--- config.mk ---
export PLATFORM = ihp-sg13g2
export DESIGN_NAME = instr_fetch
export DESIGN_NICKNAME = d
export VERILOG_FILES = /design/src/rtl/instr_fetch.sv
export SDC_FILE = /design/constraint.sdc
export NUM_CORES = 1
export LEC_CHECK = 0
export BUFFER_PORTS_ARGS = -buffer_cell sg13g2_buf_2
export CAP_MARGIN = 20
export CELL_PAD_IN_SITES_DETAIL_PLACEMENT = 1
export CELL_PAD_IN_SITES_GLOBAL_PLACEMENT = 2
export CORE_ASPECT_RATIO = 0.6
export CORE_MARGIN = 18
export CORE_UTILIZATION = 30
export CTS_CLUSTER_DIAMETER = 120
export DETAILED_ROUTE_END_ITERATION = 16
export PLACE_DENSITY = 0.77
export RECOVER_POWER = 100
export SLEW_MARGIN = 20
export SYNTH_ARGS = -nofsm -noshare
export SYNTH_HDL_FRONTEND = slang
export SYNTH_SLANG_ARGS = --single-unit
--- constraint.sdc ---
create_clock -name Clk -period 2.7 [get_ports Clk]
set_clock_uncertainty 0.1 [all_clocks]
set_input_delay 0.405 -clock Clk [delete_from_list [all_inputs] [get_ports Clk]]
set_output_delay 0.405 -clock Clk [all_outputs]
set_load 0.02 [all_outputs]
--- src/rtl/instr_fetch.sv ---
// Fetch stage between the program counter and decode.
// Issues one ROM read per instruction, waits out the fixed ROM latency,
// then holds the instruction until decode takes it. A redirect drops any
// in-flight or held instruction so the reloaded PC is fetched next.
module instr_fetch #(
    parameter int ADDR_W  = 8,
    parameter int INSTR_W = 9,
    parameter int MEM_LAT = 2
) (
    input  logic               Clk,
    input  logic               Reset,
    input  logic [ADDR_W-1:0]  PC,
    input  logic               Redirect,
    output logic               MemRdEn,
    output logic [ADDR_W-1:0]  MemAddr,
    input  logic [INSTR_W-1:0] MemData,
    output logic [INSTR_W-1:0] Instr,
    output logic [ADDR_W-1:0]  InstrPC,
    output logic               InstrValid,
    input  logic               DecReady,
    output logic               Advance,
    output logic [15:0]        FetchCnt
);

    // The wait counter is 3 bits wide, so latencies beyond 7 cannot be counted.
    generate
        if (MEM_LAT < 1 || MEM_LAT > 7) begin : g_bad_lat
            $error("instr_fetch: MEM_LAT must be in 1..7");
        end
    endgenerate

    typedef enum logic [1:0] {
        S_IDLE,
        S_WAIT,
        S_HOLD
    } state_t;

    state_t             r_state;
    state_t             w_next;
    logic [2:0]         r_ctr;
    logic [ADDR_W-1:0]  r_req_pc;
    logic [INSTR_W-1:0] r_instr;
    logic [ADDR_W-1:0]  r_instr_pc;
    logic               r_valid;
    logic [15:0]        r_fetch_cnt;

    logic               w_issue;
    logic               w_capture;
    logic               w_accept;
    logic               w_drop;

    // Next state and per-cycle events; redirect always beats capture/accept.
    always_comb begin
        w_next    = r_state;
        w_issue   = 1'b0;
        w_capture = 1'b0;
        w_accept  = 1'b0;
        w_drop    = 1'b0;
        case (r_state)
            S_IDLE: begin
                if (!Redirect) begin
                    w_issue = 1'b1;
                    w_next  = S_WAIT;
                end
            end
            S_WAIT: begin
                if (Redirect) begin
                    w_next = S_IDLE;
                end else if (r_ctr == 3'd1) begin
                    w_capture = 1'b1;
                    w_next    = S_HOLD;
                end
            end
            S_HOLD: begin
                if (Redirect) begin
                    w_drop = 1'b1;
                    w_next = S_IDLE;
                end else if (DecReady) begin
                    w_accept = 1'b1;
                    w_next   = S_IDLE;
                end
            end
            default: w_next = S_IDLE;
        endcase
    end

    // State register.
    always_ff @(posedge Clk) begin
        if (Reset) r_state <= S_IDLE;
        else       r_state <= w_next;
    end

    // Latency counter and the PC sampled at issue (PC may move afterwards).
    always_ff @(posedge Clk) begin
        if (Reset) begin
            r_ctr    <= 3'd0;
            r_req_pc <= '0;
        end else if (w_issue) begin
            r_ctr    <= 3'(MEM_LAT);
            r_req_pc <= PC;
        end else if (r_state == S_WAIT && r_ctr != 3'd0) begin
            r_ctr <= r_ctr - 3'd1;
        end
    end

    // Held instruction: captured at end of the wait, cleared on accept or flush.
    always_ff @(posedge Clk) begin
        if (Reset) begin
            r_instr    <= '0;
            r_instr_pc <= '0;
            r_valid    <= 1'b0;
        end else if (w_capture) begin
            r_instr    <= MemData;
            r_instr_pc <= r_req_pc;
            r_valid    <= 1'b1;
        end else if (w_accept || w_drop) begin
            r_valid <= 1'b0;
        end
    end

    // Accepted-instruction counter, sticks at all-ones.
    always_ff @(posedge Clk) begin
        if (Reset)                                   r_fetch_cnt <= 16'd0;
        else if (w_accept && r_fetch_cnt != 16'hFFFF) r_fetch_cnt <= r_fetch_cnt + 16'd1;
    end

    assign MemRdEn    = w_issue & ~Reset;
    assign MemAddr    = PC;
    assign Advance    = w_accept & ~Reset;
    assign Instr      = r_instr;
    assign InstrPC    = r_instr_pc;
    assign InstrValid = r_valid;
    assign FetchCnt   = r_fetch_cnt;

endmodule

* Word level (Yosys, flattened, before mapping)
Cells that the tools add are included.
** Cells by class
- $add $sub $neg :: 2
- Eq/ne operators :: 7
- Mux-type cells :: 20
- Bitwise logic cells :: 3
- Reduce and logical (&&, ||, !) cells :: 9
** Operators by type and width (count)
- 16-bit by 1-bit adder with 16-bit output, second input constant :: 1
- 16-bit inequality test, second input constant :: 1
- 2-bit two-way mux :: 7
- 1-bit two-way mux :: 12
- 3-bit inequality test, second input constant :: 2
- 2-bit case mux with 3 select lines :: 1
- 2-bit nonzero test :: 2
- 3-bit by 1-bit == test with 1-bit output, second input constant :: 1
- 3-bit AND reduction :: 1
- 3-bit nonzero test :: 1
- 3-bit by 1-bit subtractor with 3-bit output, second input constant :: 1
- 1-bit AND :: 2
- 2-bit by 1-bit == test with 1-bit output, second input constant :: 1
- 2-bit == test, second input constant :: 1
- 1-bit logical AND :: 2
- 2-bit logical NOT :: 1
- 2-bit inequality test, second input constant :: 1
- 2-bit OR reduction :: 1
- 1-bit logical OR :: 1
- 1-bit NOT :: 1
** Storage, ports and cells
- Register bits :: 47
- Output and inout bits :: 44

* Longest topological paths before layout
Gate-level depths: netlist of run 1.
- Word-level depth :: 6
- Gate-level depth with buffers :: 6
- Gate-level depth less buffers :: 4

* Least setup slack after synthesis of run 1
No wires, ideal clock.
- Kind :: input to output
- Start :: in Reset
- End :: out Advance
- Arrival :: 0.874 ns
- Required time :: 2.195 ns
- Path slack :: 1.321 ns
- Stages on the path :: 4
- Path buffers :: 3
- Path through :: buf_4 > buf_4 > buf_1 > nor2_1
** On the way
- Longest elaborated chain between the ends :: 2
** Ends and longest elaborated chain
- from (decl) :: line 11 : input logic Reset,
- 1-bit NOT :: line 129 : assign Advance = w_accept & ~Reset;
- 1-bit AND :: line 129
- to (decl) :: line 21 : output logic Advance,
Every way passes these cells.

* Final worst setup path of run 1
- Start :: in Redirect
- End :: reg r_fetch_cnt[7] (netlist: FetchCnt[7])
** On the way
- Longest elaborated chain between the ends :: 3
** Ends and longest elaborated chain
- from (decl) :: line 13 : input logic Redirect,
- 1-bit two-way mux :: line 75 : if (Redirect) begin
- 1-bit two-way mux :: line 59 : case (r_state)
- 1-bit logical AND :: line 124 : else if (w_accept && r_fetch_cnt != 16'hFFFF) r_fetch_cnt <= r_fetch_cnt + 16'd1;
- to (signal assigned) :: line 124
- to (decl) :: line 45 : logic [15:0] r_fetch_cnt;
Every way passes these cells.
A chain may end at the register's enable or synchronous reset.

==> results of run 1 <==
-- worst register-to-register path: cells and delay by family (launching register included) --
| family | cells | stage delay (ps) |
|---|---|---|
| DFF | 1 | 220 |
| muxes | 1 | 170 |
| and+or+nand+nor | 3 | 1140 |
-- where the power goes --
group / switching (mW) / internal [mW] / total [mW]
registers: 0.00602 / 0.957 / 0.963
clock network: 0.169 / 0.246 / 0.416
logic: 0.0401 / 0.0205 / 0.0606
total: 0.215 / 1.22 / 1.44
-- worst max-delay path by stage --
stage                               endpoint  slack [ps]  cells after the start
global placement       Instr[2]$_SDFFE_PP0P_        1060                      8
detailed placement     Instr[2]$_SDFFE_PP0P_         960                      8
finish              FetchCnt[7]$_SDFFE_PP0P_         920                      5
global route        FetchCnt[7]$_SDFFE_PP0P_         790                      4
CTS                    Instr[2]$_SDFFE_PP0P_        1140                      8
floorplan                            Advance        1320                      4
-- registers in the layout, indices dropped and copies added (netlist names) --
register / flops
r_ctr: 3
Instr: 9
r_req_pc: 8
InstrPC: 8
r_state: 2
InstrValid: 1
FetchCnt: 16
-- final cells by class --
cell class / count / area share (%)
tie: 47 / 6.555
clock inverter: 1 / 0.1046
multi-input combinational: 180 / 32.01
inverter: 14 / 1.464
sequential: 47 / 44.25
clock buffer: 9 / 4.080
timing repair buffer: 78 / 11.54
-- metrics by stage --
step	instance area [um2]	util, %	std cells	setup WS, ps	hold WS (ps)
floorplan	4570	-	308	1321	163.2
finish	5204	37.46	376	919.4	187.0
detailed placement	5091	36.65	366	963.8	184.0
global placement	5091	36.65	366	1065	178.6
global route	5204	37.46	376	791.9	209.3
CTS	5309	38.22	376	1135	192.2
-- Yosys cell counts (all sizes together) --
master  instances  area, um2
a21o            2      25.40
or4             2      29.03
nor4            8      97.98
buf            20      161.5
nand2b         20      192.3
and2            1      9.072
nor2b           7      63.50
o21ai           4      36.29
a21oi          39      353.8
nor2           18      130.6
nand3b          2      25.40
dfrbpq         47       2302
nand2          38      275.8
nor3           15      143.3
nand4           3      32.66
or2             1      9.072
or3             1      12.70
and4            4      58.06
mux2            6      108.9
nand3           8      72.58
and3            1      12.70
tiehi           1      7.258
inv            14      76.20
-- kinds of logic (layout without fill, tap and decap cells) --
group	count (synthesis)	in the layout	synth area share, %
simple gates	129	129	27.49
flops	47	47	54.35
compound gates	45	45	9.807
buf+inv	34	102	5.610
mux	6	6	2.570
other cells	1	47	0.1713
-- cell usage in the layout (no fill, tap or decap), drive strengths merged --
master   n
buf     87
dfrbpq  47
tiehi   47
a21oi   39
nand2   38
nand2b  20
nor2    18
inv     15
nor3    15
nand3    8
nor4     8
nor2b    7
mux2     6
and4     4
o21ai    4
nand4    3
or4      2
a21o     2
nand3b   2
or2      1
and3     1
or3      1
and2     1
-- metal layers --
| metal | global-route usage (%) | up-vias | wire, um |
|---|---|---|---|
| Metal5 | 0 | - | 0 |
| Metal1 | - | 1096 | - |
| Metal3 | 9.034 | 10 | 4401 |
| Metal2 | 11.83 | 909 | 4289 |
| Metal4 | 0 | 0 | 47 |
==> metrics, run 1 <==
outcome completed; flops & latches, synth 47; final worst path period need 1781 ps; number of DRC violations after detailed-routing iteration 0 42; Overflow after GRT 0; pins over their fanout limit 0; clock tree from TritonCTS done; critical register-to-register path startpoint FetchCnt[6]$_SDFFE_PP0P_; part of the cycle the worst path needs 65.95%; Yosys warning total 1; H-tree Lvls 3; R2R Path End FetchCnt[7]$_SDFFE_PP0P_; fraction of layout cells with a size suffix above 1 7.713%; slowest stage delay, CP 610 ps; number of nets with antenna violations after detailed routing 0; vias in the first global route 2242; count of unresolved DRC violations after routing 0; critical path's top delay family simple AND/OR/NAND/NOR gates; type of destination of the critical path flop; full die area 24250 um2; register area 2302 um2; largest net degree at the start of global routing 9; Clock Latency Late Sink 170 ps; worst-case register-to-register setup slack 950 ps; post-CTS clock slew at the launch and capture registers of the worst setup and hold paths 30 ps; setup total negative slack 0 ps; area occupied by multi-input gates 1666 um2; Resized cells post-CTS 0; maximum fanout encountered on the critical timing path 8; final number of setup-violating endpoints 0; Slew headroom 72.05%; startpoint type of the worst setup path input pin; PwrDens 276.5 nW/um2; number of library cell types mapped by synthesis 28; antenna violations before repair 0; category of the critical setup timing path in2reg; Detailed Route WL 8738 um; total number of placement rows 24; number of max-cap violations 0; required time of the worst setup path 2650 ps; Initial Util 30.50%; number of post-CTS setup repair buffers 0; area of the placeable core 13890 um2; diode count 0; max-slew violation total from the final report 0; highest-delay cell along the critical path sg13g2_nor4_1; dpl hpwl 7132 um; quantity of hold-fixing buffers added after cts 0; tap cell instance count 0; count of clock tree sinks 47; critical hold path startpoint r_ctr[2]$_SDFFE_PP0P_; sequential share of the synthesized area 54.35%; total routing resource utilization after global routing 5.127%; leakage power summed over all cells 521.8 nW; worst min-delay path endpoint r_ctr[2]$_SDFFE_PP0P_; number of instances in the synthesized netlist 262; cell at the root of the clock tree sg13g2_buf_8; count of buffering cells on the critical path with inverters included 1; data arrival time of the worst path 1740 ps; Worst Max-Slew Pin Slew 700.8 ps; Vias 2015; classification of the worst-slack hold path reg2reg; launching instance or port of the critical path Redirect; placer's final routability congestion estimate 0.4901; average footprint of a synthesized cell 16.17 um2; Hold Path Stages 2; number of cells traversed by the worst register-to-register path 4; number of buffers inserted by port buffering 64; Area growth, synth to finish 22.83%; # nets final 398; Top Ports 65; cell-by-cell trace of the critical path buf_1, nand2b_1, nor4_1, nor2b_1, mux2_1; die span in x 189.4 um; filler instances 1033; worst voltage drop across the vdd grid 2774 uV; wire length of the first global-routing pass 14200 um; final-report hold violation count 0; total chip power 1.439 mW; drt wl/cell 23.24 um; cts bufs inserted 9; largest buffer count on any clock path 2; Die Span Y 128.1 um; Mapped Area 4237 um2; detailed-routing iteration count for the pre-antenna-repair pass 4; setup repair after global routing missed its margin no; top achievable clock speed 561.6 MHz; Vias per Instance 5.359
Note: power is estimated with default switching activity, not from simulation.
==> run 2: changes to the inputs <==
--- a/config.mk
+++ b/config.mk
@@ -14,7 +14,7 @@
 export CORE_UTILIZATION = 30
 export CTS_CLUSTER_DIAMETER = 120
 export DETAILED_ROUTE_END_ITERATION = 16
-export PLACE_DENSITY = 0.77
+export PLACE_DENSITY = 0.8
 export RECOVER_POWER = 100
 export SLEW_MARGIN = 20
 export SYNTH_ARGS = -nofsm -noshare
==> constraint.sdc (replaced) <==
create_clock -name Clk -period 1.5 [get_ports Clk]
set_clock_uncertainty 0.1 [all_clocks]
set_input_delay 0.225 -clock Clk [delete_from_list [all_inputs] [get_ports Clk]]
set_output_delay 0.225 -clock Clk [all_outputs]
set_load 0.02 [all_outputs]
==> run 2 against run 1 <==
Utilization up 0.61 points. Sequential cell count unchanged. Setup slack worse by 750 ps. Clock power up 81%. Largest power group unchanged. Final area up 1.6%. Global-route usage down 0.11 points. Critical path type is now reg2reg. Hold slack worse by 61 ps. Routed wire length up 1.5%. Via count down 0.35%. Sequential share of layout area down 0.71 points.
==> metrics, run 2 (synthesized netlist as in run 1, its figures left out) <==
Design Area, Final 5289 um2 (+1.6%); count of unresolved DRC violations after routing 0 (unchanged); vias in the first global route 2233 (-0.40%); H-tree Lvls 3 (unchanged); worst voltage drop across the vdd grid 3749 uV (+35%); data arrival time of the worst path 1260 ps (-480 ps); total number of placement rows 24 (unchanged); Slew headroom 89.21% (+17 points); cts bufs inserted 9 (unchanged); Layout Cells excl Fill 385 (+2.4%); number of DRC violations after detailed-routing iteration 0 50 (+19%); leading cell type in the layout, fill and taps excluded sg13g2_buf_1; Vias 2008 (-0.35%); fraction of layout cells with a size suffix above 1 8.312% (+0.60 points); leakage power summed over all cells 518.5 nW (-0.64%); Overflow after GRT 0 (unchanged); Clock Latency Late Sink 170 ps (about the same); diode count 0 (unchanged); pins over their fanout limit 0 (unchanged); classification of the worst-slack hold path in2reg; filler instances 1028 (-0.48%); most frequent cells in the layout sg13g2_buf_1 (67), sg13g2_dfrbpq_1 (47), sg13g2_tiehi (47), sg13g2_a21oi_1 (39), sg13g2_nand2_1 (38); maximum fanout encountered on the critical timing path 8 (unchanged); number of cells traversed by the worst register-to-register path 4 (unchanged); Area growth, synth to finish 24.84%; critical register-to-register path startpoint FetchCnt[8]$_SDFFE_PP0P_; final-report hold violation count 0 (unchanged); area of the placeable core 13890 um2 (unchanged); dpl hpwl 7288 um (+2.2%); R2R Path End FetchCnt[3]$_SDFFE_PP0P_; Vias per Instance 5.216 (-2.7%); Die Span Y 128.1 um (unchanged); post-CTS clock slew at the launch and capture registers of the worst setup and hold paths 30 ps (about the same); number of nets with antenna violations after detailed routing 0 (unchanged); placer's final routability congestion estimate 0.4905 (about the same); clock tree from TritonCTS done; detailed-routing iteration count for the pre-antenna-repair pass 6 (+2); critical hold path startpoint MemData[2]; part of the cycle the worst path needs 88.74%; final number of setup-violating endpoints 0 (unchanged); antenna violations before repair 0 (unchanged); Initial Util 30.50% (unchanged); standard cell area after detailed placement 5164 um2 (+1.4%); number of buffers inserted by port buffering 64 (unchanged); final worst path period need 1331 ps; setup total negative slack 0 ps (unchanged); number of max-cap violations 0 (unchanged); type of destination of the critical path flop; Detailed Route WL 8866 um (+1.5%); total chip power 2.599 mW (+81%); full die area 24250 um2 (unchanged); max-slew violation total from the final report 0 (unchanged); outcome completed; Top Ports 65 (unchanged); PwrDens 491.4 nW/um2 (+78%); total routing resource utilization after global routing 5.012% (-0.11 points); count of clock tree sinks 47 (unchanged); largest net degree at the start of global routing 9 (unchanged); flip-flop count of the largest register after layout 16 (unchanged); tap cell instance count 0 (unchanged); Worst Max-Slew Pin Slew 270.6 ps (-430.3 ps); Hold Path Stages 3 (+1); wire length of the first global-routing pass 13730 um (-3.3%); top achievable clock speed 751.2 MHz; startpoint type of the worst setup path flop; routed wl Metal4 7 um (-85%); Resized cells post-CTS 0 (unchanged); largest buffer count on any clock path 2 (unchanged); setup repair after global routing missed its margin no; category of the critical setup timing path reg2reg; worst-case register-to-register setup slack 170 ps (-780 ps); Metal2 Routed Length 4490 um (+4.7%); number of post-CTS setup repair buffers 0 (unchanged); die span in x 189.4 um (unchanged); worst min-delay path endpoint Instr[2]$_SDFFE_PP0P_; required time of the worst setup path 1420 ps (-1230 ps); # nets final 407 (+2.3%); drt wl/cell 23.03 um (-0.91%); Post-Route Hold Slack 126.3 ps (-60.69 ps); cell at the root of the clock tree sg13g2_buf_8; Placed Cells incl. Taps 375 (+2.5%); routed wire length on Metal3 4368 um (-0.75%); quantity of hold-fixing buffers added after cts 0 (unchanged)
## run 2: cell count changes in the layout (fill, tap and decap cells not counted)
cell	delta
sg13g2_nand2b_2	+1
sg13g2_nand2b_1	-1
sg13g2_nor3_1	-1
sg13g2_nor3_2	+1
sg13g2_buf_4	+1
sg13g2_buf_1	+8
## run 2: worst max path at each step
| stage | from | endpoint | slack, ps | cells past startpoint |
|---|---|---|---|---|
| 2_1_floorplan | FetchCnt[0]$_SDFFE_PP0P_ | FetchCnt[11]$_SDFFE_PP0P_ | 180 | 5 |
| 3_3_place_gp | Redirect | FetchCnt[9]$_SDFFE_PP0P_ | 180 | 5 |
| 3_5_place_dp | Redirect | FetchCnt[9]$_SDFFE_PP0P_ | 140 | 5 |
| 4_1_cts | FetchCnt[7]$_SDFFE_PP0P_ | FetchCnt[3]$_SDFFE_PP0P_ | 140 | 4 |
| 5_1_grt | FetchCnt[8]$_SDFFE_PP0P_ | FetchCnt[3]$_SDFFE_PP0P_ | 70 | 4 |
| 6_report | FetchCnt[8]$_SDFFE_PP0P_ | FetchCnt[3]$_SDFFE_PP0P_ | 170 | 4 |
## run 2: power breakdown
group / switching, mW / total, mW / internal [mW]
logic: 0.0760 / 0.116 / 0.0398
clock network: 0.309 / 0.753 / 0.443
registers: 0.00857 / 1.73 / 1.72
total: 0.394 / 2.60 / 2.20
## run 2: area by class of cell
cell class / count / area (um2) / area share [%]
Multi-Input combinational cell: 180 / 1678 / 31.73
Clock inverter: 1 / 5.443 / 0.1029
Clock buffer: 9 / 212.3 / 4.014
Sequential cell: 47 / 2302 / 43.53
Inverter: 14 / 76.20 / 1.441
Timing Repair Buffer: 87 / 673.1 / 12.73
Tie cell: 47 / 341.1 / 6.449
## run 2: per-layer routing
metal   vias to the layer above  part of all wire (%)  track usage (%)
Metal4                        0                 0.079                0
Metal1                     1118                     -                -
Metal5                        -                     0                0
Metal2                      887                    51            11.33
Metal3                        3                    49            9.006
## run 2: critical path, cell delays in order (launching register included)
cell	delay [ps]
sg13g2_dfrbpq_1	230
sg13g2_nand4_1	260
sg13g2_nor3_2	300
sg13g2_a21oi_1	150
sg13g2_nor3_1	150
## run 2: metrics by stage
stage / setup slack [ps] / util [%]
after floorplan: 184.7 / -
after global placement: 184.9 / 37.17
after detailed placement: 139.3 / 37.17
after CTS: 139.9 / 38.74
after global routing: 70.74 / 38.07
final: 168.9 / 38.07
==> run 3: changes to the inputs <==
--- a/config.mk
+++ b/config.mk
@@ -6,7 +6,6 @@
 export NUM_CORES = 1
 export LEC_CHECK = 0
 export BUFFER_PORTS_ARGS = -buffer_cell sg13g2_buf_2
-export CAP_MARGIN = 20
 export CELL_PAD_IN_SITES_DETAIL_PLACEMENT = 1
 export CELL_PAD_IN_SITES_GLOBAL_PLACEMENT = 2
 export CORE_ASPECT_RATIO = 0.6
==> constraint.sdc (replaced) <==
create_clock -name Clk -period 1.1 [get_ports Clk]
set_clock_uncertainty 0.1 [all_clocks]
set_input_delay 0.165 -clock Clk [delete_from_list [all_inputs] [get_ports Clk]]
set_output_delay 0.165 -clock Clk [all_outputs]
set_load 0.005 [all_outputs]
==> run 3 against run 2 <==
Register-to-register slack worse by 280 ps. Total power up 41%. Critical path depth up 1. Highest routed layer unchanged. The flow now finishes with violations (negative setup slack). Combinational power grew 50%. Sequential share of layout area fell by 4.5 points.
==> metrics, run 3 (synthesized netlist as in run 1, its figures left out) <==
classification of the worst-slack hold path in2reg; worst voltage drop across the vdd grid 8914 uV (+140%); Top Ports 65 (unchanged); fraction of layout cells with a size suffix above 1 17.28% (+9.0 points); dpl hpwl 7856 um (+7.8%); count of clock tree sinks 47 (unchanged); highest-delay cell along the critical path sg13g2_or3_2; outcome finished, violations left; tap cell instance count 0 (unchanged); part of the cycle the worst path needs 110.3% (+22 points); startpoint type of the worst setup path flop; cell-by-cell trace of the critical path nand4_1, buf_1, or3_2, nor4_2, mux2_1; Design Area, Final 5922 um2 (+12%); leading cell type in the layout, fill and taps excluded sg13g2_buf_1; final worst path period need 1213 ps (-118.3 ps); register area 2312 um2 (+0.39%); detailed-routing iteration count for the pre-antenna-repair pass 4 (-2); most frequent cells in the layout sg13g2_buf_1 (96), sg13g2_tiehi (47), sg13g2_dfrbpq_1 (42), sg13g2_nand2_1 (37), sg13g2_a21oi_1 (35); final-report hold violation count 0 (unchanged); top achievable clock speed 824.5 MHz (+9.8%); Final Worst Setup Slack -112.8 ps (-281.7 ps); drt wl/cell 22.58 um (-2.0%); Worst Max-Slew Pin Slew 196.6 ps (-73.91 ps); Vias per Instance 5.078 (-2.6%); violated checks negative setup slack; post-CTS clock slew at the launch and capture registers of the worst setup and hold paths 30 ps (about the same); Clock Latency Late Sink 180 ps (about the same); Slew headroom 92.16% (+2.9 points); leakage power summed over all cells 479.4 nW (-7.5%); filler instances 1031 (+0.29%); H-tree Lvls 3 (unchanged); flip-flop count of the largest register after layout 16 (unchanged); Initial Util 30.50% (unchanged); Area growth, synth to finish 39.79%; vias in the first global route 2401 (+7.5%); required time of the worst setup path 1060 ps (-360 ps); number of max-cap violations 0 (unchanged); number of buffers inserted by port buffering 64 (unchanged); cell at the root of the clock tree sg13g2_buf_8; utilization after layout 42.63% (+4.6 points); Die Span Y 128.1 um (unchanged); quantity of hold-fixing buffers added after cts 0 (unchanged); cts bufs inserted 9 (unchanged); setup repair after global routing missed its margin yes; type of destination of the critical path flop; clock tree from TritonCTS done; count of unresolved DRC violations after routing 0 (unchanged); Setup Slack @ Placement -122.6 ps (-261.9 ps); standard cell area after detailed placement 5547 um2 (+7.4%); die span in x 189.4 um (unchanged); maximum fanout encountered on the critical timing path 5 (-3); Detailed Route WL 9799 um (+11%); max-slew violation total from the final report 0 (unchanged); PwrDens 618.3 nW/um2 (+26%); category of the critical setup timing path reg2reg; Overflow after GRT 0 (unchanged); data arrival time of the worst path 1180 ps (-80 ps); antenna violations before repair 0 (unchanged); area occupied by multi-input gates 1804 um2 (+7.5%); area of the placeable core 13890 um2 (unchanged); # nets final 450 (+11%); full die area 24250 um2 (unchanged); slowest stage delay, CP 230 ps (-70 ps); largest net degree at the start of global routing 9 (unchanged); number of nets with antenna violations after detailed routing 0 (unchanged); diode count 0 (unchanged); number of DRC violations after detailed-routing iteration 0 85 (+70%); total number of placement rows 24 (unchanged); total routing resource utilization after global routing 5.652% (+0.64 points); wire length of the first global-routing pass 15440 um (+12%); pins over their fanout limit 0 (unchanged); largest buffer count on any clock path 2 (unchanged); final number of setup-violating endpoints 15 (+15); placer's final routability congestion estimate 0.4899 (-0.12%); Vias 2204 (+9.8%)
[run 3: critical path: cells and delay by family, from the launching register on]
family / cells / cell delay, ps
flip-flops: 1 / 180
multiplexers: 1 / 190
buffers and inverters: 1 / 100
AND/OR/NAND/NOR: 3 / 520
[run 3: final timing paths]
kind	start	end	slack (ps)	depth (start not counted)
min	MemData[2]	Instr[2]$_SDFFE_PP0P_	60	3
max	FetchCnt[3]$_SDFFE_PP0P_	FetchCnt[8]$_SDFFE_PP0P_	-110	5
min reg2reg	Instr[2]$_SDFFE_PP0P_	Instr[2]$_SDFFE_PP0P_	200	2
max reg2reg	FetchCnt[3]$_SDFFE_PP0P_	FetchCnt[8]$_SDFFE_PP0P_	-110	5
[run 3: layout make-up]
| cell class | instances | area share [%] |
|---|---|---|
| clock buffer | 15 | 4.320 |
| clock inverter | 1 | 0.09191 |
| inverter | 14 | 1.287 |
| multi-input combinational | 180 | 30.45 |
| sequential | 47 | 39.03 |
| tie | 47 | 5.760 |
| timing repair buffer | 130 | 19.06 |
[run 3: timing repair]
item	in CTS	in global routing
setup buffers	2	5
hold endpoints to repair	0	0
setup endpoints to repair	25	43
resized for setup	17	15
pin swaps	12	9
[run 3: routing by layer]
metal,wire [um],global-route usage (%),part of all wire [%]
Metal4,61,0,0.62
Metal2,4967,13.07,51
Metal5,0,0,0
Metal3,4769,9.941,49
[run 3: per-stage QoR]
stage,instances,setup TNS (ps),hold WS [ps],power [mW]
finish,434,-1043,56.00,3.662
CTS,430,-608.4,44.57,3.696
global route,434,-2829,47.39,3.802
detailed placement,413,-1409,184.1,2.552
global placement,413,-796.5,181.5,2.546
floorplan,308,-562.9,123.7,2.463
[run 3: where the power goes]
group,switching (mW),internal (mW)
Combinational,0.102,0.0719
Clock,0.462,0.666
Sequential,0.0101,2.35
